<file path="src/rtl/seq_sched_pkg.sv">
// Shared types and helpers for the round-robin scheduler in front of the
// bit-serial 3-bit pattern detector.
package seq_sched_pkg;

  localparam int PATW = 3;

  typedef enum logic [1:0] {
    S_IDLE  = 2'd0,
    S_SHIFT = 2'd1,
    S_DONE  = 2'd2
  } state_e;

  // A window that equals both patterns still counts as a single hit.
  function automatic logic match3(input logic [PATW-1:0] win,
                                  input logic [PATW-1:0] pa,
                                  input logic [PATW-1:0] pb);
    return (win == pa) || (win == pb);
  endfunction

endpackage

</file>
<file path="src/rtl/seq_rr_arbiter.sv">
// Combinational round-robin search: the first active request after ptr_i
// (with wrap) wins. Outputs are zero when en_i is low.
module seq_rr_arbiter #(
  parameter int NREQ = 4,
  parameter int IW   = 2
) (
  input  logic [NREQ-1:0] req_i,
  input  logic [IW-1:0]   ptr_i,
  input  logic            en_i,
  output logic [NREQ-1:0] gnt_o,
  output logic [IW-1:0]   idx_o
);

  logic [IW-1:0] cand_s;
  logic          found_s;

  // The candidate order starts one past the previous winner, so the last
  // winner has the lowest priority.
  always_comb begin
    gnt_o   = '0;
    idx_o   = '0;
    found_s = 1'b0;
    cand_s  = '0;
    for (int i = 1; i <= NREQ; i++) begin
      cand_s = IW'((int'(ptr_i) + i) % NREQ);
      if (en_i && !found_s && req_i[cand_s]) begin
        found_s        = 1'b1;
        gnt_o[cand_s]  = 1'b1;
        idx_o          = cand_s;
      end else begin
        found_s = found_s;
      end
    end
  end

endmodule

</file>
<file path="src/rtl/seq_detect_scheduler.sv">
// Round-robin scheduler sharing one MSB-first, overlapping 3-bit pattern
// detector between NREQ requesters; returns a hit count per job.
module seq_detect_scheduler
  import seq_sched_pkg::*;
#(
  parameter int NREQ = 4,
  parameter int W    = 8,
  parameter int CW   = 4
) (
  input  logic                     clk,
  input  logic                     rst,
  input  logic [NREQ-1:0]          req,
  input  logic [NREQ*W-1:0]        data,
  input  logic [PATW-1:0]          pat_a,
  input  logic [PATW-1:0]          pat_b,
  output logic [NREQ-1:0]          grant,
  output logic                     busy,
  output logic                     done,
  output logic [$clog2(NREQ)-1:0]  done_id,
  output logic [CW-1:0]            hit_cnt
);

  localparam int IW = $clog2(NREQ);
  localparam int BW = $clog2(W);

  state_e            state_q,   state_d;
  logic [IW-1:0]     ptr_q,     ptr_d;
  logic [W-1:0]      word_q,    word_d;
  logic [PATW-1:0]   pa_q,      pa_d;
  logic [PATW-1:0]   pb_q,      pb_d;
  logic [BW-1:0]     bitcnt_q,  bitcnt_d;
  logic [PATW-2:0]   win_q,     win_d;
  logic [CW-1:0]     cnt_q,     cnt_d;
  logic [NREQ-1:0]   grant_q,   grant_d;
  logic              busy_q,    busy_d;
  logic              done_q,    done_d;
  logic [IW-1:0]     done_id_q, done_id_d;
  logic [CW-1:0]     hit_cnt_q, hit_cnt_d;

  logic              arb_en_s;
  logic [NREQ-1:0]   arb_gnt_s;
  logic [IW-1:0]     arb_idx_s;
  logic [W-1:0]      sel_word_s;
  logic              bit_s;
  logic [PATW-1:0]   nw_s;
  logic              hit_s;
  logic              last_s;
  logic [CW-1:0]     cnt_inc_s;

  assign arb_en_s = (state_q == S_IDLE);

  seq_rr_arbiter #(
    .NREQ (NREQ),
    .IW   (IW)
  ) u_arb (
    .req_i (req),
    .ptr_i (ptr_q),
    .en_i  (arb_en_s),
    .gnt_o (arb_gnt_s),
    .idx_o (arb_idx_s)
  );

  // The word register shifts left, so its MSB is always the next bit to consume.
  assign bit_s     = word_q[W-1];
  assign nw_s      = {win_q, bit_s};
  assign hit_s     = (bitcnt_q >= BW'(2)) && match3(nw_s, pa_q, pb_q);
  assign last_s    = (bitcnt_q == BW'(W-1));
  assign cnt_inc_s = cnt_q + CW'(hit_s);

  always_comb begin
    sel_word_s = '0;
    for (int k = 0; k < NREQ; k++) begin
      sel_word_s = sel_word_s | (data[k*W +: W] & {W{arb_gnt_s[k]}});
    end
  end

  always_comb begin
    state_d   = state_q;
    ptr_d     = ptr_q;
    word_d    = word_q;
    pa_d      = pa_q;
    pb_d      = pb_q;
    bitcnt_d  = bitcnt_q;
    win_d     = win_q;
    cnt_d     = cnt_q;
    grant_d   = '0;
    busy_d    = busy_q;
    done_d    = 1'b0;
    done_id_d = done_id_q;
    hit_cnt_d = hit_cnt_q;
    case (state_q)
      S_IDLE: begin
        if (|req) begin
          state_d  = S_SHIFT;
          ptr_d    = arb_idx_s;
          word_d   = sel_word_s;
          pa_d     = pat_a;
          pb_d     = pat_b;
          bitcnt_d = '0;
          win_d    = '0;
          cnt_d    = '0;
          grant_d  = arb_gnt_s;
          busy_d   = 1'b1;
        end else begin
          busy_d   = 1'b0;
        end
      end
      S_SHIFT: begin
        word_d   = {word_q[W-2:0], 1'b0};
        win_d    = nw_s[PATW-2:0];
        cnt_d    = cnt_inc_s;
        bitcnt_d = bitcnt_q + BW'(1);
        if (last_s) begin
          state_d   = S_DONE;
          done_d    = 1'b1;
          hit_cnt_d = cnt_inc_s;
          done_id_d = ptr_q;
        end else begin
          state_d   = S_SHIFT;
        end
      end
      S_DONE: begin
        state_d = S_IDLE;
        busy_d  = 1'b0;
      end
      default: begin
        state_d = S_IDLE;
        busy_d  = 1'b0;
      end
    endcase
  end

  always_ff @(posedge clk) begin
    if (rst) begin
      state_q   <= S_IDLE;
      ptr_q     <= IW'(NREQ-1);
      word_q    <= '0;
      pa_q      <= '0;
      pb_q      <= '0;
      bitcnt_q  <= '0;
      win_q     <= '0;
      cnt_q     <= '0;
      grant_q   <= '0;
      busy_q    <= 1'b0;
      done_q    <= 1'b0;
      done_id_q <= '0;
      hit_cnt_q <= '0;
    end else begin
      state_q   <= state_d;
      ptr_q     <= ptr_d;
      word_q    <= word_d;
      pa_q      <= pa_d;
      pb_q      <= pb_d;
      bitcnt_q  <= bitcnt_d;
      win_q     <= win_d;
      cnt_q     <= cnt_d;
      grant_q   <= grant_d;
      busy_q    <= busy_d;
      done_q    <= done_d;
      done_id_q <= done_id_d;
      hit_cnt_q <= hit_cnt_d;
    end
  end

  assign grant   = grant_q;
  assign busy    = busy_q;
  assign done    = done_q;
  assign done_id = done_id_q;
  assign hit_cnt = hit_cnt_q;

endmodule

</file>
<file path="config.mk">
export PLATFORM = ihp-sg13g2
export DESIGN_NAME = seq_detect_scheduler
export DESIGN_NICKNAME = d
export VERILOG_FILES = /design/src/rtl/seq_sched_pkg.sv /design/src/rtl/seq_rr_arbiter.sv /design/src/rtl/seq_detect_scheduler.sv
export SDC_FILE = /design/constraint.sdc
export NUM_CORES = 1
export LEC_CHECK = 0
export BUFFER_PORTS_ARGS = -buffer_cell sg13g2_buf_2
export CORE_AREA = 20 20 109 112
export DETAILED_ROUTE_END_ITERATION = 7
export DIE_AREA = 0 0 129 132
export GPL_TIMING_DRIVEN = 0
export HOLD_SLACK_MARGIN = 0.1
export PLACE_DENSITY = 0.77
export SLEW_MARGIN = 5
export SYNTH_ARGS = -nofsm -noshare
export SYNTH_HDL_FRONTEND = slang
export SYNTH_SLANG_ARGS = --single-unit
</file>
<file path="constraint.sdc">
create_clock -name clk -period 1.3 [get_ports clk]
set_input_delay 0.13 -clock clk [delete_from_list [all_inputs] [get_ports clk]]
set_output_delay 0.13 -clock clk [all_outputs]
set_load 0.01 [all_outputs]
</file>
### Word level (Yosys, flattened, before mapping)

Cells that the tools add are included.

| storage, ports and cells | value |
|---|---|
| bits in registers | 39 |
| input port bits | 44 |
| output and inout port bits | 12 |
| word-level logic and storage cells | 111 |

| operators by class | value |
|---|---|
| add/sub/neg operators | 6 |
| magnitude comparators | 9 |
| equality and inequality tests | 5 |
| mux-type cells | 41 |
| bitwise gates (word level) | 13 |
| reductions and logical operators | 24 |

Operator list:

| operator | number |
|---|---|
| 8-bit bitwise AND | 4 |
| 8-bit OR | 3 |
| 4-bit 2-to-1 mux | 5 |
| 8-bit one-hot mux with 2 select lines | 1 |
| 2-bit 2-to-1 mux | 7 |
| 1-bit 2-to-1 mux | 13 |
| 1-bit logical AND | 12 |
| 2-bit by 3-bit < comparator with 1-bit output, second input constant | 4 |
| 4-bit OR | 3 |
| 1-bit binary-select mux with 2-bit select | 4 |
| 1-bit demux with 2-bit select | 4 |
| 2-bit by 1-bit greater-or-equal comparator with 1-bit output, second input constant | 4 |
| 8-bit 2-to-1 mux | 1 |
| 2-bit one-hot mux with 2 select lines | 2 |
| 4-bit one-hot mux with 2 select lines | 1 |
| 3-bit equality test | 2 |
| 3-bit one-hot mux with 2 select lines | 1 |
| 2-bit AND reduction | 3 |
| 2-bit by 1-bit adder with 2-bit output, second input constant | 2 |
| 2-bit adder, second input constant | 2 |
| 4-bit by 1-bit adder with 4-bit output | 1 |
| 4-bit OR reduction | 1 |
| 3-bit by 1-bit adder with 3-bit output, second input constant | 1 |
| 3-bit equality test, second input constant | 1 |
| other kinds (12) | 16 |

### Longest topological paths before layout

Gate-level depths: netlist of run 1.

| depth | value |
|---|---|
| depth in word-level cells | 23 |
| gate-level depth with buffers | 8 |
| mapped depth without buffers | 6 |

### Cells and area by module

From an unflattened synthesis of run 1, not the netlist that was laid out.

| second synthesis, totals | value |
|---|---|
| cells, all modules | 252 |
| area total of the unflattened synthesis | 3,969.1 µm² |

Modules (own cells, without submodules):

| module | times used | cells an instance | area each (µm²) | seq. area each (µm²) |
|---|---|---|---|---|
| seq_detect_scheduler | 1 | 214 | 3,611.8 | 1,910.6 |
| seq_rr_arbiter | 1 | 38 | 357.4 | 0.0 |

### Worst setup path after synthesis of run 1

No wires, ideal clock.

| timing path | value |
|---|---|
| kind | in2reg |
| start point | input req[1] |
| end point | register word_q[7] |
| library setup time | 0.138 ns |
| arrival time | 1.015 ns |
| data required time | 1.162 ns |
| slack | 0.147 ns |
| stages | 7 |
| path buffers | 1 |
| path through | buf_8 -> or2_2 -> a221oi_1 -> nand2b_2 -> o21ai_1 -> o21ai_1 -> a221oi_1 |

| on the way | value |
|---|---|
| word-level cells in the longest chain between the ends | 22 |
| elaborated cells between the ends (all ways) | 40 |
| classes of those cells | eq/ne: 1; mux: 17; bitwise: 10; reduce/logical: 12 |

Ends and longest elaborated chain:

| element | line | text |
|---|---|---|
| start, declared | seq_detect_scheduler.sv:12 | `input logic [NREQ-1:0] req,` |
| 1-bit binary-select mux with 2-bit select | seq_rr_arbiter.sv:26 | `if (en_i && !found_s && req_i[cand_s]) begin` |
| 1-bit 2-to-1 mux (implied by the code) | seq_rr_arbiter.sv:26 |  |
| 1-bit logical AND | seq_rr_arbiter.sv:26 |  |
| 1-bit 2-to-1 mux | seq_rr_arbiter.sv:26 |  |
| 1-bit logical NOT | seq_rr_arbiter.sv:26 |  |
| 1-bit logical AND (2 in a row) | seq_rr_arbiter.sv:26 |  |
| 1-bit 2-to-1 mux | seq_rr_arbiter.sv:26 |  |
| 1-bit logical NOT | seq_rr_arbiter.sv:26 |  |
| 1-bit logical AND (2 in a row) | seq_rr_arbiter.sv:26 |  |
| 1-bit 2-to-1 mux | seq_rr_arbiter.sv:26 |  |
| 1-bit logical NOT | seq_rr_arbiter.sv:26 |  |
| 1-bit logical AND (2 in a row) | seq_rr_arbiter.sv:26 |  |
| 4-bit 2-to-1 mux | seq_rr_arbiter.sv:26 |  |
| 8-bit bitwise AND | seq_detect_scheduler.sv:73 | `sel_word_s = sel_word_s \| (data[k*W +: W] & {W{arb_gnt_s[k]}});` |
| 8-bit OR (3 in a row) | seq_detect_scheduler.sv:73 |  |
| 8-bit 2-to-1 mux | seq_detect_scheduler.sv:93 | `if (\|req) begin` |
| 8-bit one-hot mux with 2 select lines | seq_detect_scheduler.sv:91 | `case (state_q)` |
| end signal, assigned | seq_detect_scheduler.sv:151 | `word_q <= word_d;` |
| end, declared | seq_detect_scheduler.sv:28 | `logic [W-1:0] word_q, word_d;` |

Several ways; a longest one is shown, not always the timed one. The select of a mux whose other input is x is not followed.
A chain may end at the register's enable or synchronous reset.

### Worst setup path in the final report of run 1

| timing path | value |
|---|---|
| start point | register state_q[0] |
| end point | register word_q[6] |

| on the way | value |
|---|---|
| word-level cells in the longest chain between the ends | 21 |
| elaborated cells between the ends (all ways) | 34 |
| classes of those cells | eq/ne: 2; mux: 9; bitwise: 10; reduce/logical: 13 |

Ends and longest elaborated chain:

| element | line | text |
|---|---|---|
| start, declared | seq_detect_scheduler.sv:26 | `state_e state_q, state_d;` |
| start signal, assigned | seq_detect_scheduler.sv:149 | `state_q <= state_d;` |
| 2-bit logical NOT | seq_detect_scheduler.sv:50, seq_detect_scheduler.sv:91 |  |
| 1-bit logical AND | seq_rr_arbiter.sv:26 |  |
| 1-bit 2-to-1 mux | seq_rr_arbiter.sv:26 |  |
| 1-bit logical NOT | seq_rr_arbiter.sv:26 |  |
| 1-bit logical AND (2 in a row) | seq_rr_arbiter.sv:26 |  |
| 1-bit 2-to-1 mux | seq_rr_arbiter.sv:26 |  |
| 1-bit logical NOT | seq_rr_arbiter.sv:26 |  |
| 1-bit logical AND (2 in a row) | seq_rr_arbiter.sv:26 |  |
| 1-bit 2-to-1 mux | seq_rr_arbiter.sv:26 |  |
| 1-bit logical NOT | seq_rr_arbiter.sv:26 |  |
| 1-bit logical AND (2 in a row) | seq_rr_arbiter.sv:26 |  |
| 4-bit 2-to-1 mux | seq_rr_arbiter.sv:26 |  |
| 8-bit bitwise AND | seq_detect_scheduler.sv:73 |  |
| 8-bit OR (3 in a row) | seq_detect_scheduler.sv:73 |  |
| 8-bit 2-to-1 mux | seq_detect_scheduler.sv:93 |  |
| 8-bit one-hot mux with 2 select lines | seq_detect_scheduler.sv:91 |  |

Several ways; a longest one is shown, not always the timed one. The select of a mux whose other input is x is not followed.

==> results.toml, run 1 <==
[status]
status = "finished, violations left"
violations = "setup timing"

[synth]
ys.flop_type = "dfrbpq_1"
synthCells = 279
yosysSeqAreaShare_pct = 44.96
yosys_warnings = 1
ys_ff_latch = 39
yosys-top-cells-count = "39 x dfrbpq_1, 29 x a21oi_1, 27 x nand2_1, 27 x o21ai_1"
synth_area_leaders = "dfrbpq_1 45%, a221oi_1 6.5%, a21oi_1 6.2%"
syn-cell-area_sq_mm = 0.004249
synth_xor_area_share_pct = 3.758
yosys.area.top_type_share_pct = 44.96
ys_types = 35
syn_avg_cell_area_sq_um = 15.23
synth_comb_area_leader = "simple AND/OR/NAND/NOR gates"
synth_top_cell_by_area = "dfrbpq_1"
synth_compound_area_share_pct = 21.13
synth-simple-area-share_pct = 21.56
synthMostInstantiatedCell = "dfrbpq_1"
yosys-mux-area-fraction_pct = 1.324

[detailed_routing]
drc = 0
num_vias = 2443
ant_nets = 0
wl_metal4_um = 516
wl_per_cell_um = 23.54
vias_per_cell = 5.721
first_pass_iters = 4
drt-metal2-wl_um = 5361
drt_iter0_markers = 218
wl_metal3_um = 4175
wirelength_um = 10050

[floorplan]
die_x_um = 129
n_tap_cell = 0
die_h_um = 132
rows = 23
dieArea_sq_mm = 0.01703
ios = 56
core_region_area_sq_mm = 0.007720
initial_core_util_pct = 55.04

[worst_setup_path]
cp_max_fo = 8
r2r_start = "state_q[0]$_SDFFE_PP0P_"
start_kind = "register"
worstPathRequired_ps = 1380
worstPathArrival_ps = 1390
startpoint = "state_q[0]$_SDFFE_PP0P_"
crit_type = "register to register"
end_kind = "register"

[sta]
drv_fanout = 0
fmax_ghz = 0.7644
finalHoldViolations = 0
slew_viol_final = 0
rsz0062_at_grt = "yes"
period_minus_slack_ps = 1308
max-slew-margin-rel_pct = 87.52
finalCritPeriodShare_pct = 100.6
fin_skew_ps = 5.451
fin_ws_ps = -8.249
worst_slew_pin_slew_ps = 312.8
setup_viol = 1

[layout]
n_antenna_cell = 0
drive_gt1_share_pct = 23.65
fin_nets = 472
nFillCells = 345
areaGrowthSynthToFinish_pct = 36.38
finish.utilization_pct = 75.06
final_cells = 427

[power_and_ir_drop]
pwr-share-comb_pct = 25.2
switching_share_pct = 22.55
p_leak_uw = 0.1612
power_density_mw_per_mm2 = 533.6
p_clk_share_pct = 16.8
seq_power_share_pct = 58.0
peakVddDrop_mv = 4.745
p_int_uw = 2395
p_switching_uw = 697.5

[grt]
gr-total-overflow = 0
grt_pass1_wl_um = 16020
grt_max_degree = 9
grt.total_usage_pct = 8.401
grt_pass1_vias = 2495
antenna_found_initial = 0

[cts]
numCtsBuffers = 9
cts_tree = "built"
clk_pin_slew_ps = 40
htree_levels = 3
clockRootBuffer = "buf_4"
clockBufferDepth = 2
clk_latency_ps = 230
clkSinkCount = 39

[job]
drv_cap = 0

[hold_path]
hold_path.class = "input port to register"
min_from = "data[9]"

[place]
dp.final_hpwl_um = 7578
place.gp.congestion = 0.5322
placed_cells = 386
portBuffers = 51
-- critical path, cell delays in order (launching register included) --
cell and delay (ps):
dfrbpq_2 200, buf_8 80, buf_16 70, nor2_2 130, nand2_1 130, a21oi_2 110
buf_4 150, a22oi_1 80, and3_1 100, a221oi_1 120
-- power groups by stage --
stage               sequential [uW]  clock, uW  combinational (uW)
floorplan                      1800          0                 416
global placement               1800          0                 557
detailed placement             1810          0                 606
CTS                            1790        538                 701
global route                   1800        581                 856
finish                         1790        521                 778
-- through the flow --
step / instance area (sq um) / total power (uW) / setup TNS [ps] / hold WS, ps / setup slack, ps
2_1_floorplan: 4525 / 2212 / 0 / 235.8 / 146.9
3_3_place_gp: 4988 / 2361 / -1578 / 288.7 / -224.5
3_5_place_dp: 5118 / 2412 / -4852 / 292.4 / -400.2
4_1_cts: 5637 / 3028 / -78.94 / 158.2 / -25.63
5_1_grt: 5795 / 3236 / -630.6 / 170.0 / -123.3
6_report: 5795 / 3092 / -8.249 / 165.7 / -8.249
-- sequential cells by signal (all words and copies together) (netlist names) --
register and flops:
state_q 2, ptr_q 2, pa_q 3, done_id 2, cnt_q 4, win_q 2, pb_q 3, word_q 8
done 1, busy 1, bitcnt_q 3, grant 4, hit_cnt 4
-- cells by family (layout without fill, tap and decap cells) --
family,Yosys count,count (layout)
other,1,39
AOI/OAI and AO/OA,85,85
muxes,2,2
buffers and inverters,37,147
and+or+nand+nor,104,104
xor gates and xnor gates,11,11
DFF,39,39
-- repair_timing --
action / 4_1_cts / 5_1_grt
endpoints found under the setup margin: 20 / 31
hold buffers: 9 / 0
pin swaps: 19 / 16
setup buffers: 15 / 9
hold endpoints to repair: 9 / 0
resized for setup: 23 / 19
-- metal layers --
layer	global-route usage [%]	part of all wire [%]
Metal3	12.58	42
Metal4	0.1881	5.1
Metal2	21.77	53
Metal5	0	0
-- layout make-up --
type / count / area, sq um / share of cell area (%)
plain buffers: 17 / 221.4 / 3.820
clock buffers: 9 / 130.6 / 2.254
clock inverters: 1 / 5.443 / 0.09393
inverters: 20 / 110.7 / 1.910
multi-input cells: 202 / 2063 / 35.60
flip-flops and latches: 39 / 1916 / 33.06
tie cells: 39 / 283.0 / 4.884
repair buffers: 100 / 1065 / 18.38
-- placed cells by master (no fill, tap or decap), types with 4 or more instances in the layout --
master,count
buf_2,62
tiehi,39
dfrbpq_1,36
buf_1,31
a21oi_1,27
o21ai_1,27
nand2_1,27
inv_1,20
a221oi_1,19
nor2_1,17
buf_4,14
and2_1,10
xnor2_1,9
dlygate4sd3_1,9
buf_8,8
nand3_1,8
nor3_1,7
a22oi_1,7
nor2b_1,5
nand3b_1,5
or2_1,4
nand2b_1,4
-- final timing paths --
path                             endpoint  slack [ps]  cells past startpoint
setup reg to reg   word_q[6]$_SDFFE_PP0P_          -8                      9
hold / removal     word_q[1]$_SDFFE_PP0P_         170                      3
setup / recovery   word_q[6]$_SDFFE_PP0P_          -8                      9
hold reg to reg   done_id[1]$_SDFFE_PP0P_         300                      2
Note: power is estimated with default switching activity, not from simulation.
==> run 2, diff against run 1 <==
- CORE_AREA: 20 20 109 112 -> 20 20 107 110
- DIE_AREA: 0 0 129 132 -> 0 0 127 130
- SYNTH_HIERARCHICAL: default -> 1
==> run 2 against run 1 <==
Compared with the run above: the flow now finishes without violations; maximum frequency increased by 2.8%; final area decreased by 7.0%; highest routed layer unchanged; global-route usage decreased by 0.85 points; sequential power decreased by 4%; count of clock-buffer cells in the layout unchanged; register-to-register slack improved by 40 ps; core utilization decreased by 3.3 points; critical path depth increased by 3; flip-flop and latch count unchanged; clock skew decreased by 2.6 ps.
==> results.toml, run 2 <==
[sta]
max-slew-margin-rel_pct = 87.49
fmax_ghz = 0.7859
finalHoldViolations = 0
period_minus_slack_ps = 1272
setup_viol = 0
fin_hold_ws_ps = 156.1
fin_ws_ps = 27.51
fin_skew_ps = 2.886
drv_fanout = 0
rsz0062_at_grt = "yes"
finalCritPeriodShare_pct = 97.88
slew_viol_final = 0
worst_slew_pin_slew_ps = 313.6

[place]
dpl_worst_slack_ps = -266.5
portBuffers = 55
dp.final_hpwl_um = 6845
place.gp.congestion = 0.4746

[detailed_routing]
vias_per_cell = 5.631
drt_iter0_markers = 130
drt-metal2-wl_um = 5350
wl_metal3_um = 3420
first_pass_iters = 4
wirelength_um = 9217
num_vias = 2213
drc = 0
wl_per_cell_um = 23.45
ant_nets = 0
wl_metal4_um = 445

[floorplan]
die_x_um = 127
core_region_area_sq_mm = 0.007512
n_tap_cell = 0
dieArea_sq_mm = 0.01651
die_h_um = 130
initial_core_util_pct = 52.85
rows = 23
ios = 56

[synth]
synth_top_cell_by_area = "dfrbpq_1"
synth_compound_area_share_pct = 19.73
yosysSeqAreaShare_pct = 48.14
synth_xor_area_share_pct = 3.657
yosys-top-cells-count = "39 x dfrbpq_1, 34 x nand2_1, 30 x a21oi_1"
ys.flop_type = "dfrbpq_1"
synth_comb_area_leader = "simple AND/OR/NAND/NOR gates"
yosys-mux-area-fraction_pct = 1.371
synth-simple-area-share_pct = 21.30
ys_types = 28
syn_avg_cell_area_sq_um = 15.75
syn-cell-area_sq_mm = 0.003970
yosys_warnings = 4
synth_area_leaders = "dfrbpq_1 48%, a21oi_1 6.9%, nand2_1 6.2%"
synthMostInstantiatedCell = "dfrbpq_1"
yosys.area.top_type_share_pct = 48.14
ys_ff_latch = 39
synthCells = 252

[layout]
top_register = "word_q"
drive_gt1_share_pct = 24.68
final_common_cell = "buf_2"
fin_nets = 438
most-common-layout-cells = "63 x buf_2, 39 x tiehi, 36 x dfrbpq_1"
n_antenna_cell = 0
largest_register_ffs = 8
areaGrowthSynthToFinish_pct = 35.83

[worst_setup_path]
cp_top_family = "buffers and inverters"
worstPathRequired_ps = 1390
r2r_end = "word_q[7]$_SDFFE_PP0P_"
worstPathCellList = "buf_8, buf_16, o21ai_1, nand3_1, a21oi_1, buf_2, buf_8, buf_1, a22oi_1, a21oi_2, a221oi_1, nor2_1"
r2r.worst_path.cells = 12
r2r_slack_ps = 30
end_kind = "register"
critPathBufInv = 5
r2r_start = "ptr_q[1]$_SDFFE_PP1P_"
cp_max_fo = 8
cpMaxStageDelayCell = "dfrbpq_2"
cpMostUsedCell = "buf_8"
crit_type = "register to register"
start_kind = "register"
crit_cells = 12
endpoint = "word_q[7]$_SDFFE_PP0P_"
startpoint = "ptr_q[1]$_SDFFE_PP1P_"
cpPeakStageDelay_ps = 200
worstPathArrival_ps = 1360

[grt]
gr-total-overflow = 0
grt_max_degree = 9
antenna_found_initial = 0
grt_pass1_wl_um = 13830
grt_pass1_vias = 2184
grt.total_usage_pct = 7.556

[job]
drv_cap = 0

[power_and_ir_drop]
power_density_mw_per_mm2 = 488.4
p_total_uw = 2634
p_leak_uw = 0.1607
peakVddDrop_mv = 4.525

[cts]
numCtsBuffers = 9
htree_levels = 3
cts_tree = "built"
clockBufferDepth = 2
clkSinkCount = 39
clk_latency_ps = 220
clockRootBuffer = "buf_4"
clk_pin_slew_ps = 40

[status]
status = "complete, no violations"

[hold_path]
hold_path.class = "input port to register"
run 2: worst min-delay path by stage:
stage                                        from                 endpoint  cells after the start
after floorplan                          pat_a[0]     pa_q[0]$_SDFFE_PP0P_                      2
after global placement    done_id[0]$_SDFFE_PP0P_  done_id[0]$_SDFFE_PP0P_                      2
after detailed placement  done_id[0]$_SDFFE_PP0P_  done_id[0]$_SDFFE_PP0P_                      2
after CTS                                     rst  done_id[0]$_SDFFE_PP0P_                      3
after global routing                          rst  done_id[0]$_SDFFE_PP0P_                      3
final                                         rst  done_id[0]$_SDFFE_PP0P_                      3
run 2: metal layers:
metal / part of all wire (%) / track usage (%)
Metal3: 37 / 10.18
Metal4: 4.8 / 0.2504
Metal5: 0 / 0
Metal2: 58 / 21.04
run 2: final cells by class:
| type | instances | area [sq um] |
|---|---|---|
| buffer | 15 | 172.4 |
| clock buffer | 9 | 130.6 |
| clock inverter | 1 | 5.443 |
| fill | 382 | 2119 |
| inverter | 7 | 39.92 |
| multi-input combinational | 188 | 1874 |
| sequential | 39 | 1916 |
| tie | 39 | 283.0 |
| timing repair buffer | 95 | 970.7 |
run 2: metrics by stage:
stage	utilization, %	instance area (sq um)	setup TNS (ps)	std cells
finish	71.79	5392	0	393
global route	71.79	5392	-312.1	393
CTS	68.99	5182	0	380
detailed placement	64.81	4868	-3242	362
global placement	63.16	4745	-55.06	345
floorplan	-	4246	0	290
run 2: power breakdown:
group / switching (uW) / total [uW] / internal [uW]
combinational: 203 / 403 / 201
sequential: 27.0 / 1720 / 1690
clock: 259 / 514 / 256
run 2: worst register-to-register path: cells and delay by family (launching register included):
family | cells | stage delay (ps)
AND/OR/NAND/NOR | 2 | 180
AO/OA/AOI/OAI | 5 | 340
flip-flops | 1 | 200
buffers and inverters | 5 | 410
run 2: kinds of logic after synthesis:
kind of cell	after synthesis
buffers and inverters	24
muxes	3
other	1
and+or+nand+nor	99
AOI/OAI and AO/OA	76
DFF	39
xor gates and xnor gates	10
run 2: repair_timing:
item                                   CTS  global route
hold buffers                             6             0
resized for setup                       20            16
setup buffers                            3            14
setup endpoints to repair                9            10
pin swaps                                2            14
endpoints found under the hold margin    6             0
==> run 3, diff against run 2 <==
- CORE_AREA: 20 20 107 110 -> 18 18 105 108
- DIE_AREA: 0 0 127 130 -> 0 0 123 126
==> run 3 against run 2 <==
Compared with the run above: cell count shrank 2.8%; sequential power about the same; largest power group unchanged; clock power barely moved; largest cell class unchanged; die area fell by 6.1%; first-iteration DRC count is 5.4% lower; global-route usage is 0.062 points lower; final area down 2.7%; via count shrank 3.9%; clock skew up 2.4 ps; core utilization down 2.0 points; routed wire length fell by 8.9%; critical path depth shrank 2.
==> results.toml, run 3 (synthesis gave the netlist of run 2 again) <==
[sta]
fin_skew_ps = 5.254
worst_slew_pin_slew_ps = 326.3
fmax_ghz = 0.7926
max-slew-margin-rel_pct = 86.99
tns_ps = 0
slew_viol_final = 0
drv_fanout = 0
finalCritPeriodShare_pct = 97.05
period_minus_slack_ps = 1262
finalHoldViolations = 0
setup_viol = 0
rsz0062_at_grt = "yes"

[cts]
clockRootBuffer = "buf_4"
clockBufferDepth = 2
clkSinkCount = 39
clk_latency_ps = 220
cts_tree = "built"
clk_pin_slew_ps = 40
htree_levels = 3
numCtsBuffers = 9

[layout]
top_register = "word_q"
final_cells = 382
areaGrowthSynthToFinish_pct = 32.13
fin_area_sq_mm = 0.005245
largest_register_ffs = 8
drive_gt1_share_pct = 23.82
fin_nets = 427
n_antenna_cell = 0
finish.utilization_pct = 69.83
nFillCells = 370
most-common-layout-cells = "62 x buf_2, 39 x tiehi, 36 x dfrbpq_1"
final_common_cell = "buf_2"

[worst_setup_path]
crit_type = "register to register"
cpPeakStageDelay_ps = 220
r2r.worst_path.cells = 10
worstPathCellList = "nor2_2, buf_1, nand3_1, a21oi_1, buf_1, buf_8, a22oi_1, a221oi_1, a21oi_1, nor2_2"
r2r_slack_ps = 40
startpoint = "state_q[1]$_SDFFE_PP0P_"
end_kind = "register"
cpMaxStageDelayCell = "dfrbpq_1"
worstPathArrival_ps = 1360
critPathBufInv = 3
cp_max_fo = 8
cp_top_family = "compound AO/OA/AOI/OAI gates"
worstPathRequired_ps = 1400
start_kind = "register"
endpoint = "word_q[6]$_SDFFE_PP0P_"
r2r_end = "word_q[6]$_SDFFE_PP0P_"
r2r_start = "state_q[1]$_SDFFE_PP0P_"
crit_cells = 10

[hold_path]
hold_path.class = "input port to register"
hold_path_depth = 3

[detailed_routing]
vias_per_cell = 5.565
wirelength_um = 8399
ant_nets = 0
wl_per_cell_um = 21.99
num_vias = 2126
first_pass_iters = 4
drc = 0
drt_iter0_markers = 123

[floorplan]
ios = 56
die_x_um = 123
dieArea_sq_mm = 0.01550
initial_core_util_pct = 52.85
rows = 23
n_tap_cell = 0
core_region_area_sq_mm = 0.007512
die_h_um = 126

[grt]
grt_max_degree = 9
grt.total_usage_pct = 7.494
grt_pass1_vias = 2055
gr-total-overflow = 0
grt_pass1_wl_um = 13050
antenna_found_initial = 0

[power_and_ir_drop]
p_leak_uw = 0.1707
peakVddDrop_mv = 11.44
power_density_mw_per_mm2 = 494.1

[status]
status = "complete, no violations"

[place]
placed_cells = 362
placed_cell_area_sq_mm = 0.004868
dp.final_hpwl_um = 6441
place.gp.congestion = 0.4764
portBuffers = 55

[job]
drv_cap = 0
-- run 3: cell count changes in the layout (fill, tap and decap cells not counted), sizes merged --
cell	change
buf	-11
-- run 3: timing repair --
action	4_1_cts	5_1_grt
resized for setup	19	8
cloned	0	0
pin swaps	3	4
endpoints found under the hold margin	6	0
hold buffers	6	0
endpoints found under the setup margin	7	16
setup buffers	4	2
-- run 3: cell type report --
cell class                 instances  area (sq um)  area share (%)
clock inverter                     1         5.443          0.1038
inverter                           7         39.92          0.7610
timing repair buffer              84         841.9           16.05
tie                               39         283.0           5.396
multi-input combinational        188          1856           35.39
sequential                        39          1916           36.53
buffer                            15         172.4           3.286
clock buffer                       9         130.6           2.490
-- run 3: worst min-delay path by stage --
stage / start / endpoint
2_1_floorplan: pat_a[0] / pa_q[0]$_SDFFE_PP0P_
3_3_place_gp: done_id[0]$_SDFFE_PP0P_ / done_id[0]$_SDFFE_PP0P_
3_5_place_dp: done_id[0]$_SDFFE_PP0P_ / done_id[0]$_SDFFE_PP0P_
4_1_cts: rst / done_id[0]$_SDFFE_PP0P_
5_1_grt: rst / done_id[0]$_SDFFE_PP0P_
6_report: rst / done_id[0]$_SDFFE_PP0P_
-- run 3: worst reg2reg max path: stages, from the launching register on --
cell and delay [ps]:
dfrbpq_1 220, nor2_2 110, buf_1 90, nand3_1 70, a21oi_1 70, buf_1 110, buf_8 90, a22oi_1 50
a221oi_1 160, a21oi_1 80, nor2_2 70
-- run 3: power by group --
part / internal, uW / switching, uW
Clock: 256 / 258
Sequential: 1690 / 26.4
Combinational: 176 / 187
-- run 3: metal layers --
metal / GRT usage, % / wire, um
Metal2: 21.43 / 4967
Metal5: 0 / 0
Metal3: 10.17 / 3176
Metal4: 0 / 255
-- run 3: stage by stage --
stage,total power [uW],hold WS [ps],worst slack [ps]
2_1_floorplan,1917,235.8,170.5
3_3_place_gp,2019,290.0,-68.35
3_5_place_dp,2040,287.7,-240.0
4_1_cts,2589,141.9,10.56
5_1_grt,2695,144.2,-50.22
6_report,2592,154.0,38.30
